--- src/rtl/idma_txrx_pkg.sv ---
// Shared types and helpers for the TXRX RX packer.
// Contents:
//   state_e         packer FSM states (IDLE, FILL, OUT)
//   len_t           transfer length / bytes-left type at the default width
//   datasize_t      valid-byte count type at the default word width
//   datasize_width  width needed to hold a byte count 0..strb (inclusive)
package idma_txrx_pkg;

  localparam int unsigned DefaultStrbWidth = 16;
  localparam int unsigned DefaultLenWidth  = 32;

  typedef enum logic [1:0] {
    IDLE = 2'd0,
    FILL = 2'd1,
    OUT  = 2'd2
  } state_e;

  typedef logic [DefaultLenWidth-1:0]       len_t;
  typedef logic [$clog2(DefaultStrbWidth):0] datasize_t;

  // A full word holds strb bytes, so the count needs one bit more than log2(strb).
  function automatic int unsigned datasize_width(input int unsigned strb);
    return $clog2(strb) + 1;
  endfunction

endpackage

--- src/rtl/idma_txrx_rx_timeout.sv ---
// Loadable idle counter for the RX packer partial-word flush.
// Only instantiated when IDMA_TXRX_RX_TIMEOUT_EN is defined.
// Ports:
//   clk_i       clock
//   rst_i       synchronous active-high reset
//   count_en_i  count one idle cycle; when low the counter reloads to zero
//   expired_o   high in the idle cycle that completes Cycles idle cycles
module idma_txrx_rx_timeout #(
  parameter int unsigned Cycles = 64
) (
  input  logic clk_i,
  input  logic rst_i,
  input  logic count_en_i,
  output logic expired_o
);

  localparam int unsigned CntW = $clog2(Cycles + 1);

  logic [CntW-1:0] count_q;

  always_ff @(posedge clk_i) begin
    if (rst_i || !count_en_i) begin
      count_q <= '0;
    end else begin
      count_q <= count_q + 1'b1;
    end
  end

  assign expired_o = count_en_i && (count_q == CntW'(Cycles - 1));

endmodule

--- src/rtl/idma_txrx_rx_packer.sv ---
// Packs the narrow RX peripheral byte stream into StrbWidth-byte words and
// presents them as a read response (data/valid/datasize/bytes_left).
// One command is one RX transfer of cmd_len_i bytes.
// Optional feature: define IDMA_TXRX_RX_TIMEOUT_EN to flush a partial word
// after TimeoutCycles idle cycles in FILL.
// Ports:
//   clk_i, rst_i                 clock, synchronous active-high reset
//   cmd_len_i/valid_i/ready_o    transfer command
//   periph_data_i/valid_i/ready_o RX beats, byte 0 in bits [7:0]
//   rsp_data_o/valid_o/ready_i   packed word, first byte in lane 0
//   rsp_datasize_o               valid bytes in rsp_data_o
//   rsp_bytes_left_o             bytes of the transfer remaining after this word
//   busy_o                       high in FILL or OUT
module idma_txrx_rx_packer
  import idma_txrx_pkg::*;
#(
  parameter int unsigned StrbWidth     = 16,
  parameter int unsigned PeriphWidth   = 1,
  parameter int unsigned LenWidth      = 32,
  parameter int unsigned TimeoutCycles = 64
) (
  input  logic                             clk_i,
  input  logic                             rst_i,
  input  logic [LenWidth-1:0]              cmd_len_i,
  input  logic                             cmd_valid_i,
  output logic                             cmd_ready_o,
  input  logic [8*PeriphWidth-1:0]         periph_data_i,
  input  logic                             periph_valid_i,
  output logic                             periph_ready_o,
  output logic [8*StrbWidth-1:0]           rsp_data_o,
  output logic                             rsp_valid_o,
  input  logic                             rsp_ready_i,
  output logic [$clog2(StrbWidth):0]       rsp_datasize_o,
  output logic [LenWidth-1:0]              rsp_bytes_left_o,
  output logic                             busy_o
);

  localparam int unsigned FillW = datasize_width(StrbWidth);

  state_e                 state_q;
  logic [LenWidth-1:0]    remaining_q, remaining_d;
  logic [FillW-1:0]       fill_q, fill_d, beat_n;
  logic [8*StrbWidth-1:0] word_q, word_d;
  logic                   beat_acc, word_done, timeout_hit;

  assign beat_acc = (state_q == FILL) && periph_valid_i;

  // Bytes taken from this beat; a short last beat only contributes what is left.
  assign beat_n = (remaining_q < LenWidth'(PeriphWidth)) ? FillW'(remaining_q)
                                                         : FillW'(PeriphWidth);
  assign fill_d      = fill_q + beat_n;
  assign remaining_d = remaining_q - LenWidth'(beat_n);
  assign word_done   = (fill_d == FillW'(StrbWidth)) || (remaining_d == '0);

  // fill is always a multiple of PeriphWidth, so lane gi is fed by beat byte
  // gi % PeriphWidth. rel wraps to >= StrbWidth for lanes below fill, which
  // keeps it above any beat_n.
  genvar gi;
  generate
    for (gi = 0; gi < StrbWidth; gi++) begin : g_lane
      logic [FillW-1:0] rel;
      assign rel = FillW'(gi) - fill_q;
      assign word_d[gi*8 +: 8] = (rel < beat_n) ? periph_data_i[(gi % PeriphWidth)*8 +: 8]
                                                : word_q[gi*8 +: 8];
    end
  endgenerate

`ifdef IDMA_TXRX_RX_TIMEOUT_EN
  logic idle_count_en;
  assign idle_count_en = (state_q == FILL) && (fill_q != '0) && !periph_valid_i;

  idma_txrx_rx_timeout #(
    .Cycles(TimeoutCycles)
  ) u_timeout (
    .clk_i      (clk_i),
    .rst_i      (rst_i),
    .count_en_i (idle_count_en),
    .expired_o  (timeout_hit)
  );
`else
  logic unused_timeout;
  assign unused_timeout = (TimeoutCycles != 0);
  assign timeout_hit    = 1'b0;
`endif

  always_ff @(posedge clk_i) begin
    if (rst_i) begin
      state_q     <= IDLE;
      remaining_q <= '0;
      fill_q      <= '0;
      word_q      <= '0;
    end else begin
      unique case (state_q)
        IDLE: begin
          if (cmd_valid_i) begin
            remaining_q <= cmd_len_i;
            fill_q      <= '0;
            word_q      <= '0;
            // A zero-length command is consumed without producing a word.
            if (cmd_len_i != '0) state_q <= FILL;
          end
        end
        FILL: begin
          if (beat_acc) begin
            word_q      <= word_d;
            fill_q      <= fill_d;
            remaining_q <= remaining_d;
            if (word_done) state_q <= OUT;
          end else if (timeout_hit) begin
            state_q <= OUT;
          end
        end
        OUT: begin
          if (rsp_ready_i) begin
            if (remaining_q == '0) begin
              state_q <= IDLE;
            end else begin
              state_q <= FILL;
              fill_q  <= '0;
              word_q  <= '0;
            end
          end
        end
        default: state_q <= IDLE;
      endcase
    end
  end

  assign cmd_ready_o      = (state_q == IDLE);
  assign periph_ready_o   = (state_q == FILL);
  assign rsp_valid_o      = (state_q == OUT);
  assign busy_o           = (state_q != IDLE);
  assign rsp_data_o       = word_q;
  assign rsp_datasize_o   = fill_q;
  assign rsp_bytes_left_o = remaining_q;

endmodule

--- config.mk ---
export PLATFORM = asap7
export DESIGN_NAME = idma_txrx_rx_packer
export DESIGN_NICKNAME = d
export VERILOG_FILES = /design/src/rtl/idma_txrx_pkg.sv /design/src/rtl/idma_txrx_rx_timeout.sv /design/src/rtl/idma_txrx_rx_packer.sv
export SDC_FILE = /design/constraint.sdc
export NUM_CORES = 1
export LEC_CHECK = 0
export ABC_CLOCK_PERIOD_IN_PS = 512
export CORE_MARGIN = 1
export CORE_UTILIZATION = 64
export CORNER = TC
export CTS_CLUSTER_DIAMETER = 50
export DETAILED_ROUTE_END_ITERATION = 6
export DONT_BUFFER_PORTS = 1
export PLACE_DENSITY = 0.82
export SLEW_MARGIN = 20
export SYNTH_ARGS = -nofsm -noshare
export SYNTH_HDL_FRONTEND = slang
export SYNTH_HIERARCHICAL = 1
export SYNTH_MINIMUM_KEEP_SIZE = 0
export SYNTH_SLANG_ARGS = --single-unit
--- constraint.sdc ---
# times in ps, capacitances in fF
create_clock -name clk_i -period 512 [get_ports clk_i]
set_input_delay 153.6 -clock clk_i [delete_from_list [all_inputs] [get_ports clk_i]]
set_output_delay 153.6 -clock clk_i [all_outputs]
set_load 10 [all_outputs]
--- asap7_excerpts/config.mk ---
# Some lines of asap7/config.mk
# The design's config.mk overrides what is set with ?=.
export DONT_USE_CELLS          = *x1p*_ASAP7* *xp*_ASAP7*
export DONT_USE_CELLS          += SDF* ICG*
export IO_PLACER_H             ?= M4
export IO_PLACER_V             ?= M5
export MIN_ROUTING_LAYER       ?= M2
export MIN_CLK_ROUTING_LAYER   ?= M4
export MAX_ROUTING_LAYER       ?= M7
--- asap7_excerpts/tech.lef ---
# Some lines of asap7/lef/asap7_tech_1x_201209.lef
LAYER M1
  TYPE ROUTING ;
  DIRECTION VERTICAL ;
  PITCH 0.036 ;
  WIDTH 0.018 ;
END M1
LAYER M2
  TYPE ROUTING ;
  DIRECTION HORIZONTAL ;
  WIDTH 0.018 ;
  PITCH 0.045 0.036 ;
END M2
LAYER M3
  TYPE ROUTING ;
  DIRECTION VERTICAL ;
  PITCH 0.036 ;
  WIDTH 0.018 ;
END M3
LAYER M4
  TYPE ROUTING ;
  DIRECTION HORIZONTAL ;
  PITCH 0.048 ;
  WIDTH 0.024 ;
END M4
LAYER M5
  TYPE ROUTING ;
  DIRECTION VERTICAL ;
  PITCH 0.048 ;
  WIDTH 0.024 ;
END M5
LAYER M6
  TYPE ROUTING ;
  DIRECTION HORIZONTAL ;
  PITCH 0.064 ;
  WIDTH 0.032 ;
END M6
LAYER M7
  TYPE ROUTING ;
  DIRECTION VERTICAL ;
  PITCH 0.064 ;
  WIDTH 0.032 ;
  TYPE ROUTING ;
  DIRECTION VERTICAL ;
END M7
# Some lines of asap7/lef/asap7sc7p5t_28_R_1x_220121a.lef
SITE asap7sc7p5t
  CLASS CORE ;
  SIZE 0.054 BY 0.270 ;
END asap7sc7p5t
--- asap7_excerpts/setRC.tcl ---
# Some lines of asap7/setRC.tcl
# kohm/um and fF/um, for estimates until the routed wires are extracted.
set_layer_rc -layer M2 -resistance 4.62311E-02 -capacitance 1.84542E-01
set_layer_rc -layer M3 -resistance 3.63251E-02 -capacitance 1.53955E-01
set_layer_rc -layer M4 -resistance 2.03083E-02 -capacitance 1.89434E-01
set_layer_rc -layer M5 -resistance 1.93005E-02 -capacitance 1.71593E-01
set_layer_rc -layer M6 -resistance 1.18619E-02 -capacitance 1.76146E-01
set_layer_rc -layer M7 -resistance 1.25311E-02 -capacitance 1.47030E-01
set_wire_rc -signal -resistance 3.23151E-02 -capacitance 1.73323E-01
set_wire_rc -clock -resistance 5.13971E-02 -capacitance 1.44549E-01
--- asap7_excerpts/cells.lib ---
/* Excerpt of the cell library that the flow read, with its values unchanged. It holds, for a
   selection of cell families, the type with the most instances after synthesis. Some cells of the
   worst setup path after layout are included. Delay tables are given for some arcs of that path.
   Further tables are examples, with their first few index points only. All files have the units and
   conditions of the first. Other cells, attributes and tables are omitted. */
/* asap7/lib/NLDM/asap7sc7p5t_AO_RVT_TT_nldm_211120.lib.gz */
library (asap7sc7p5t_AO_RVT_TT_nldm_211120) {
  delay_model : table_lookup;
  capacitive_load_unit (1,ff);
  leakage_power_unit : "1pW";
  time_unit : "1ps";
  voltage_unit : "1V";
  nom_temperature : 25;
  nom_voltage : 0.7;
  operating_conditions (PVT_0P7V_25C) {
    process : 1;
    temperature : 25;
    voltage : 0.7;
  }
  lu_table_template (delay_template_7x7_x1) {
    variable_1 : input_net_transition;
    variable_2 : total_output_net_capacitance;
  }
  cell (AO21x1_ASAP7_75t_R) {
    area : 0.08748;
    pin (Y) {
      direction : output;
      function : "(A1 * A2) + (B)";
      max_capacitance : 46.08;
      timing () {
        related_pin : "A2";
        timing_sense : positive_unate;
        timing_type : combinational;
        cell_rise (delay_template_7x7_x1) {
          index_1 ("5, 10, 20, 40, 80, 160, 320");
          index_2 ("0.72, 1.44, 2.88, 5.76, 11.52, 23.04, 46.08");
          values ( \
            "16.8038, 20.1051, 26.1078, 37.6107, 60.3662, 105.754, 196.461", \
            "18.3292, 21.6238, 27.6304, 39.1432, 61.905, 107.305, 198.041", \
            "21.2231, 24.5057, 30.5382, 42.0399, 64.8235, 110.225, 200.943", \
            "25.2341, 28.6033, 34.7902, 46.37, 69.168, 114.581, 205.303", \
            "30.7877, 34.2057, 40.339, 51.9906, 75.0325, 120.461, 211.18", \
            "38.0617, 41.5957, 47.7751, 59.34, 82.2048, 127.989, 218.891", \
            "47.2921, 51.3045, 57.6855, 69.2553, 92.0466, 137.555, 229.176" \
          );
        }
      }
    }
    pin (A1) {
      direction : input;
      capacitance : 0.556025;
    }
    pin (A2) {
      direction : input;
      capacitance : 0.57002;
    }
    pin (B) {
      direction : input;
      capacitance : 0.570737;
    }
  }
}
/* asap7/lib/NLDM/asap7sc7p5t_INVBUF_RVT_TT_nldm_220122.lib.gz */
library (asap7sc7p5t_INVBUF_RVT_TT_nldm_211120) {
  cell (BUFx2_ASAP7_75t_R) {
    area : 0.0729;
    leakage_power () {
      value : 136.426;
    }
    pin (Y) {
      direction : output;
      function : "A";
      max_capacitance : 92.16;
    }
    pin (A) {
      direction : input;
      capacitance : 0.534279;
    }
  }
  cell (INVx1_ASAP7_75t_R) {
    area : 0.04374;
    leakage_power () {
      value : 51.1588;
    }
    pin (Y) {
      direction : output;
      function : "!A";
      max_capacitance : 46.08;
    }
    pin (A) {
      direction : input;
      capacitance : 0.619928;
    }
  }
}
/* asap7/lib/NLDM/asap7sc7p5t_OA_RVT_TT_nldm_211120.lib.gz */
library (asap7sc7p5t_OA_RVT_TT_nldm_211120) {
  cell (OA211x2_ASAP7_75t_R) {
    area : 0.11664;
    leakage_power () {
      value : 158.446;
    }
    pin (Y) {
      direction : output;
      function : "(A1 * B * C) + (A2 * B * C)";
      max_capacitance : 92.16;
    }
    pin (A1) {
      direction : input;
      capacitance : 0.488092;
    }
    pin (A2) {
      direction : input;
      capacitance : 0.516908;
    }
    pin (B) {
      direction : input;
      capacitance : 0.393812;
    }
    pin (C) {
      direction : input;
      capacitance : 0.404454;
    }
  }
}
/* asap7/lib/NLDM/asap7sc7p5t_SEQ_RVT_TT_nldm_220123.lib */
library (asap7sc7p5t_SEQ_RVT_TT_nldm_220123) {
  power_lut_template (passive_power_template_7x1) {
    variable_1 : input_transition_time;
  }
  cell (DFFHQNx1_ASAP7_75t_R) {
    area : 0.2916;
    leakage_power () {
      value : 229.737;
    }
    pin (QN) {
      direction : output;
      function : "IQN";
      max_capacitance : 46.08;
    }
    pin (CLK) {
      direction : input;
      capacitance : 0.474736;
      internal_power () {
        when : "(!D * !QN)";
        fall_power (passive_power_template_7x1) {
          index_1 ("5, 10, 20");
          values ( \
            "0.573837, 0.570405, 0.564506" \
          );
        }
      }
    }
    pin (D) {
      direction : input;
      capacitance : 0.558822;
    }
    ff (IQN,IQNN) {
      clocked_on : "CLK";
      next_state : "!D";
    }
  }
}
/* asap7/lib/NLDM/asap7sc7p5t_SIMPLE_RVT_TT_nldm_211120.lib.gz */
library (asap7sc7p5t_SIMPLE_RVT_TT_nldm_211120) {
  lu_table_template (delay_template_7x7_x1) {
    variable_1 : input_net_transition;
    variable_2 : total_output_net_capacitance;
  }
  cell (NAND2x1_ASAP7_75t_R) {
    area : 0.08748;
    leakage_power () {
      value : 91.2355;
    }
    pin (Y) {
      direction : output;
      function : "(!A) + (!B)";
      max_capacitance : 46.08;
    }
    pin (A) {
      direction : input;
      capacitance : 0.990183;
    }
    pin (B) {
      direction : input;
      capacitance : 0.990331;
    }
  }
  cell (OR2x2_ASAP7_75t_R) {
    area : 0.08748;
    pin (Y) {
      direction : output;
      function : "(A) + (B)";
      max_capacitance : 92.16;
      timing () {
        related_pin : "A";
        timing_sense : positive_unate;
        timing_type : combinational;
        cell_rise (delay_template_7x7_x1) {
          index_1 ("5, 10, 20, 40, 80, 160, 320");
          index_2 ("1.44, 2.88, 5.76, 11.52, 23.04, 46.08, 92.16");
          values ( \
            "18.6901, 22.0981, 28.1946, 39.828, 62.7458, 108.406, 199.599", \
            "20.4722, 23.8963, 29.9956, 41.6585, 64.5177, 110.19, 201.386", \
            "23.8738, 27.2537, 33.3505, 44.9818, 67.9109, 113.58, 204.769", \
            "29.8404, 33.2585, 39.3659, 51.0192, 73.9424, 119.623, 210.833", \
            "38.0545, 41.5903, 47.7519, 59.4375, 82.4002, 128.119, 219.318", \
            "49.3226, 53.1537, 59.5114, 71.1667, 94.0914, 140.148, 231.045", \
            "64.564, 68.8534, 75.5982, 87.3846, 110.06, 155.715, 246.854" \
          );
        }
      }
    }
    pin (A) {
      direction : input;
      capacitance : 0.506717;
    }
    pin (B) {
      direction : input;
      capacitance : 0.520764;
    }
  }
}
* Cells and area after synthesis, for the excerpt's cell types
** Instances and area
- INVx1 :: count 204, area of all instances 8.923 um^2
- DFFHQNx1 :: count 167, area of all instances 48.697 um^2
- NAND2x1 :: count 153, area of all instances 13.384 um^2
- OA211x2 :: count 144, area of all instances 16.796 um^2
- BUFx2 :: count 58, area of all instances 4.228 um^2
- AO21x1 :: count 56, area of all instances 4.899 um^2
- OR2x2 :: count 6, area of all instances 0.525 um^2
- types not in the excerpt (31) :: count 262, area of all instances 29.714 um^2
- total :: count 1050, area of all instances 127.167 um^2

* Slew, load and delay along the final worst setup path
Loads are pin plus wire capacitance. Wire resistance can move a delay away from a plain table lookup.
** Launch
- Path kind :: register -> register
- Clock arrival at the launching flip-flop :: 84.0 ps
** Arcs
- DFFHQNx1 :: arc CLK->QN, transitions rise->rise, wire delay to the input 0.0 ps, input transition 18.2 ps, fanout 7, load capacitance 5.06 fF, cell delay 74.0 ps
- AND4x1 :: arc A->Y, transitions rise->rise, wire delay to the input 0.4 ps, input transition 57.1 ps, fanout 1, load capacitance 0.96 fF, cell delay 39.8 ps
- AND3x1 :: arc C->Y, transitions rise->rise, wire delay to the input 0.1 ps, input transition 17.4 ps, fanout 9, load capacitance 10.03 fF, cell delay 63.6 ps
- AND4x1 :: arc A->Y, transitions rise->rise, wire delay to the input 0.3 ps, input transition 97.4 ps, fanout 15, load capacitance 11.25 fF, cell delay 89.9 ps
- OR4x1 :: arc D->Y, transitions rise->rise, wire delay to the input 2.3 ps, input transition 110.9 ps, fanout 4, load capacitance 2.60 fF, cell delay 42.3 ps
- OR2x2 :: arc A->Y, transitions rise->rise, wire delay to the input 0.2 ps, input transition 27.9 ps, fanout 1, load capacitance 0.68 fF, cell delay 24.4 ps
- AO21x1 :: arc A2->Y, transitions rise->rise, wire delay to the input 0.0 ps, input transition 9.5 ps, fanout 16, load capacitance 13.34 fF, cell delay 67.3 ps
- NAND2x1 :: arc B->Y, transitions rise->fall, wire delay to the input 3.4 ps, input transition 127.9 ps, fanout 1, load capacitance 0.64 fF, cell delay 17.2 ps
- OA211x2 :: arc B->Y, transitions fall->fall, wire delay to the input 0.1 ps, input transition 25.0 ps, fanout 1, load capacitance 0.59 fF, cell delay 39.7 ps
** At the end point
- Arrival :: 549.1 ps
- Required time :: 590.5 ps
- Path slack :: 41.4 ps

==> run metrics <==
M4 GRT Util=5.377%; LEAKAGE=104.7 nW; post-synthesis cell count=1,050; Total GRT Usage=12.96%; Worst setup EP type=flip-flop; DRT antenna net count=0; Hold Path Depth=1; Initial Util=between 60% and 70%; CTS Buf Count=17; adder-cell area share of the yosys netlist=0%; DRT Wirelength=2.899 mm; grt peak-use layer=M2; max incr delay on CP=90 ps; proportion of layout cells with a drive suffix above 1=25.80%; setup TNS=0 ps; CP Class=reg2reg; highest fanout seen on the critical path=16; die area=roughly 260 µm²; RSZ-0062 raised after global routing=no; M2 Usage GRT=29.86%; clock sinks=167; main area contributors after synthesis=DFFHQNx1 (38%), OA211x2 (13%), NAND2x1 (11%), INVx1 (7.0%), AO21x1 (3.9%); CTS tree=done; crit start category=flip-flop; root buffer cell=BUFx4; CP Data Arrival Time=549 ps; Worst Skew=7.510 ps; GP Congestion=between 0.6 and 0.7; maxcap violations=0; Worst R2R End=rsp_data_o[62]; Simple-Gate Fraction of Synth Area=a little under a quarter; DR WL M3=1.307 mm; compound-cell area share of the yosys netlist=25.18%; Hold Buf Count CTS=0; Slew Viols, Final=0; final hold vios=0; Slowest-stage cell, CP=AND4x1; core area=just under 200 µm²; DP Cell Count=1,074; IO Pins=214; die width=16.10 µm; ys async rst share=0%; H-Tree Level Count=4; worst hold slack=between 60 and 70 ps; wl on M2=1.040 mm; crit path launch=rsp_bytes_left_o[17]; row count=51; routed via count=9,367; GR Util M3=23.72%; main combinational cell family by area after synthesis=compound AO/OA/AOI/OAI gates; share of the synthesized area in the top cell type=about two fifths; CTS clk-pin slew, worst paths=20 ps; yosys warns=32; Max Freq=2125 MHz; post-layout min period=~470 ps; syn avg cell area=0.1211 µm²; M4 WL=~400 µm; Syn Nets=1,095; final layout net count=1,036; Tightest Pin Transition=188.3 ps; worst reg-to-reg setup slack=between 40 and 50 ps; global-route wire length before repair=approximately 4.3 mm; final worst path period share=91.91%; Crit path required time=590 ps; crit path cell chain=AND4x1 > AND3x1 > AND4x1 > OR4x1 > OR2x2 > AO21x1 > NAND2x1 > OA211x2; Non-Filler Instances=1,106; R2R cell count=8; predominant post-synthesis flop cell=DFFHQNx1; largest net degree at the start of global routing=67; Final Setup Violations=0; vias per cell=8.469; Post-Syn Area=127.2 µm²; clock tree buffer depth=2; post-synthesis register bit count=roughly 170; Yosys top cell by area=DFFHQNx1; Layout Area Growth over Synthesis=2.545%; XOR/XNOR share of the synthesized area=1.009%; Die Y-Extent=16.10 µm; r2r startpoint=rsp_bytes_left_o[17]; register area share after synthesis=38.29%; Ant. Diodes=0; gr ovfl total=0; WL per Instance=2.621 µm; Min-Delay Path Class=in2reg; slew margin rel.=between 40% and 50%; status=finished, final reports clean; Initial DRT Pass Iterations=4; Critical Path Sink=rsp_data_o[62]; DRC Markers=0; # Post-CTS Setup Buffers=0; # resized after CTS=0; vias in the first global route=8,140; synth unique cells=38; Setup WS pre-CTS=49.25 ps; Final Util=about two thirds; PwrDens=21,850 nW/µm²; Worst-Skew Late Latency=86 ps; CP dominant cell by count=AND4x1; hpwl dp=2.048 mm; port buffer count=0; Initial DRC Count=356; worst vdd ir=5.387 mV; PnR worst setup slack=41.42 ps
cell type report:
class                           count  area [µm²]
Multi-Input combinational cell    589       62.26
Clock inverter                     14       2.770
Clock buffer                       18       3.572
Sequential cell                   167       48.70
Tap cell                          102       2.974
Inverter                          204       8.967
Fill cell                        1004       62.93
Timing Repair Buffer               12       1.166
Yosys cell counts (4+ instances only):
master	number
AND2x2	22
XNOR2x2	8
OAI21x1	9
OR2x2	6
BUFx3	26
BUFx2	58
OR4x1	11
AO21x1	56
AOI21x1	6
AND4x1	24
OA211x2	144
DFFHQNx1	167
AO221x1	17
NOR2x1	8
OR5x1	16
NAND3x1	6
AND3x1	28
OA21x2	16
AO32x1	14
AND5x1	4
INVx1	204
AO31x2	5
OR3x1	19
NAND2x1	153
cell usage in the layout, fill, tap and decap left out, types with 2 or more instances in the layout:
cell type     count
INVx3             2
INVx6             2
INVx8             3
OR3x1            19
OR2x2             6
BUFx6f            2
OA22x2            2
DFFHQNx1        167
AOI22x1           3
AO21x1           56
CKINVDCx5p33      2
AND5x1            4
OA21x2           16
OR4x1            11
BUFx3            10
OAI21x1           9
NAND3x1           6
AO32x1           14
AND3x1           28
AND2x2           22
AND5x2            2
NAND2x1         153
AO221x1          17
AOI21x1           6
AO211x2           2
OA211x2         144
OR5x1            16
BUFx10           17
INVx5             3
NOR2x1            8
INVx1           202
XNOR2x2           8
AO31x2            5
AND4x1           24
worst min-delay path by stage:
stage | start | end | slack [ps]
after floorplan | rsp_bytes_left_o[20] | rsp_bytes_left_o[20] | 72
after global placement | rsp_bytes_left_o[20] | rsp_bytes_left_o[20] | 76
after detailed placement | rsp_bytes_left_o[20] | rsp_bytes_left_o[20] | 76
after CTS | rst_i | rsp_bytes_left_o[5] | 64
after global routing | rst_i | rsp_bytes_left_o[5] | 62
final | rst_i | rsp_bytes_left_o[5] | 66
sequential cells by signal, indices dropped and copies added (netlist names):
register and cells:
rsp_data_o 128, state_q 2, rsp_datasize_o 5, rsp_bytes_left_o 32
power breakdown:
| group | total [W] | internal (W) | switching, W |
|---|---|---|---|
| logic | 0.00167 | 0.000486 | 0.00118 |
| registers | 0.000835 | 0.000687 | 0.000148 |
| clock network | 0.000348 | 0.000167 | 0.000182 |
| total | 0.00285 | 0.00134 | 0.00151 |
logic make-up after synthesis:
logic type      count (synthesis)
compound gates                277
flops                         167
buf+inv                       294
xor+xnor                        8
simple gates                  304
per-layer routing:
| metal | vias to the layer above | part of all wire, % |
|---|---|---|
| M7 | - | 0 |
| M6 | 0 | 0 |
| M5 | 0 | 5.4 |
| M4 | 162 | 14 |
| M3 | 798 | 45 |
| M2 | 4968 | 36 |
| M1 | 3439 | - |
worst max-delay path: cells and delay by family, from the launching register on:
kind	cells	cell delay, ps
compound gates	2	107
flops	1	74
simple gates	6	277
metrics by stage:
stage / total power [W] / area (µm²)
3_5_place_dp: 0.002502 / 124.1
6_report: 0.002850 / 130.4
3_3_place_gp: 0.002491 / 124.1
4_1_cts: 0.002843 / 130.4
2_1_floorplan: 0.002455 / 127.2
5_1_grt: 0.002924 / 130.4
No activity file was read; power rests on OpenSTA's default activity.
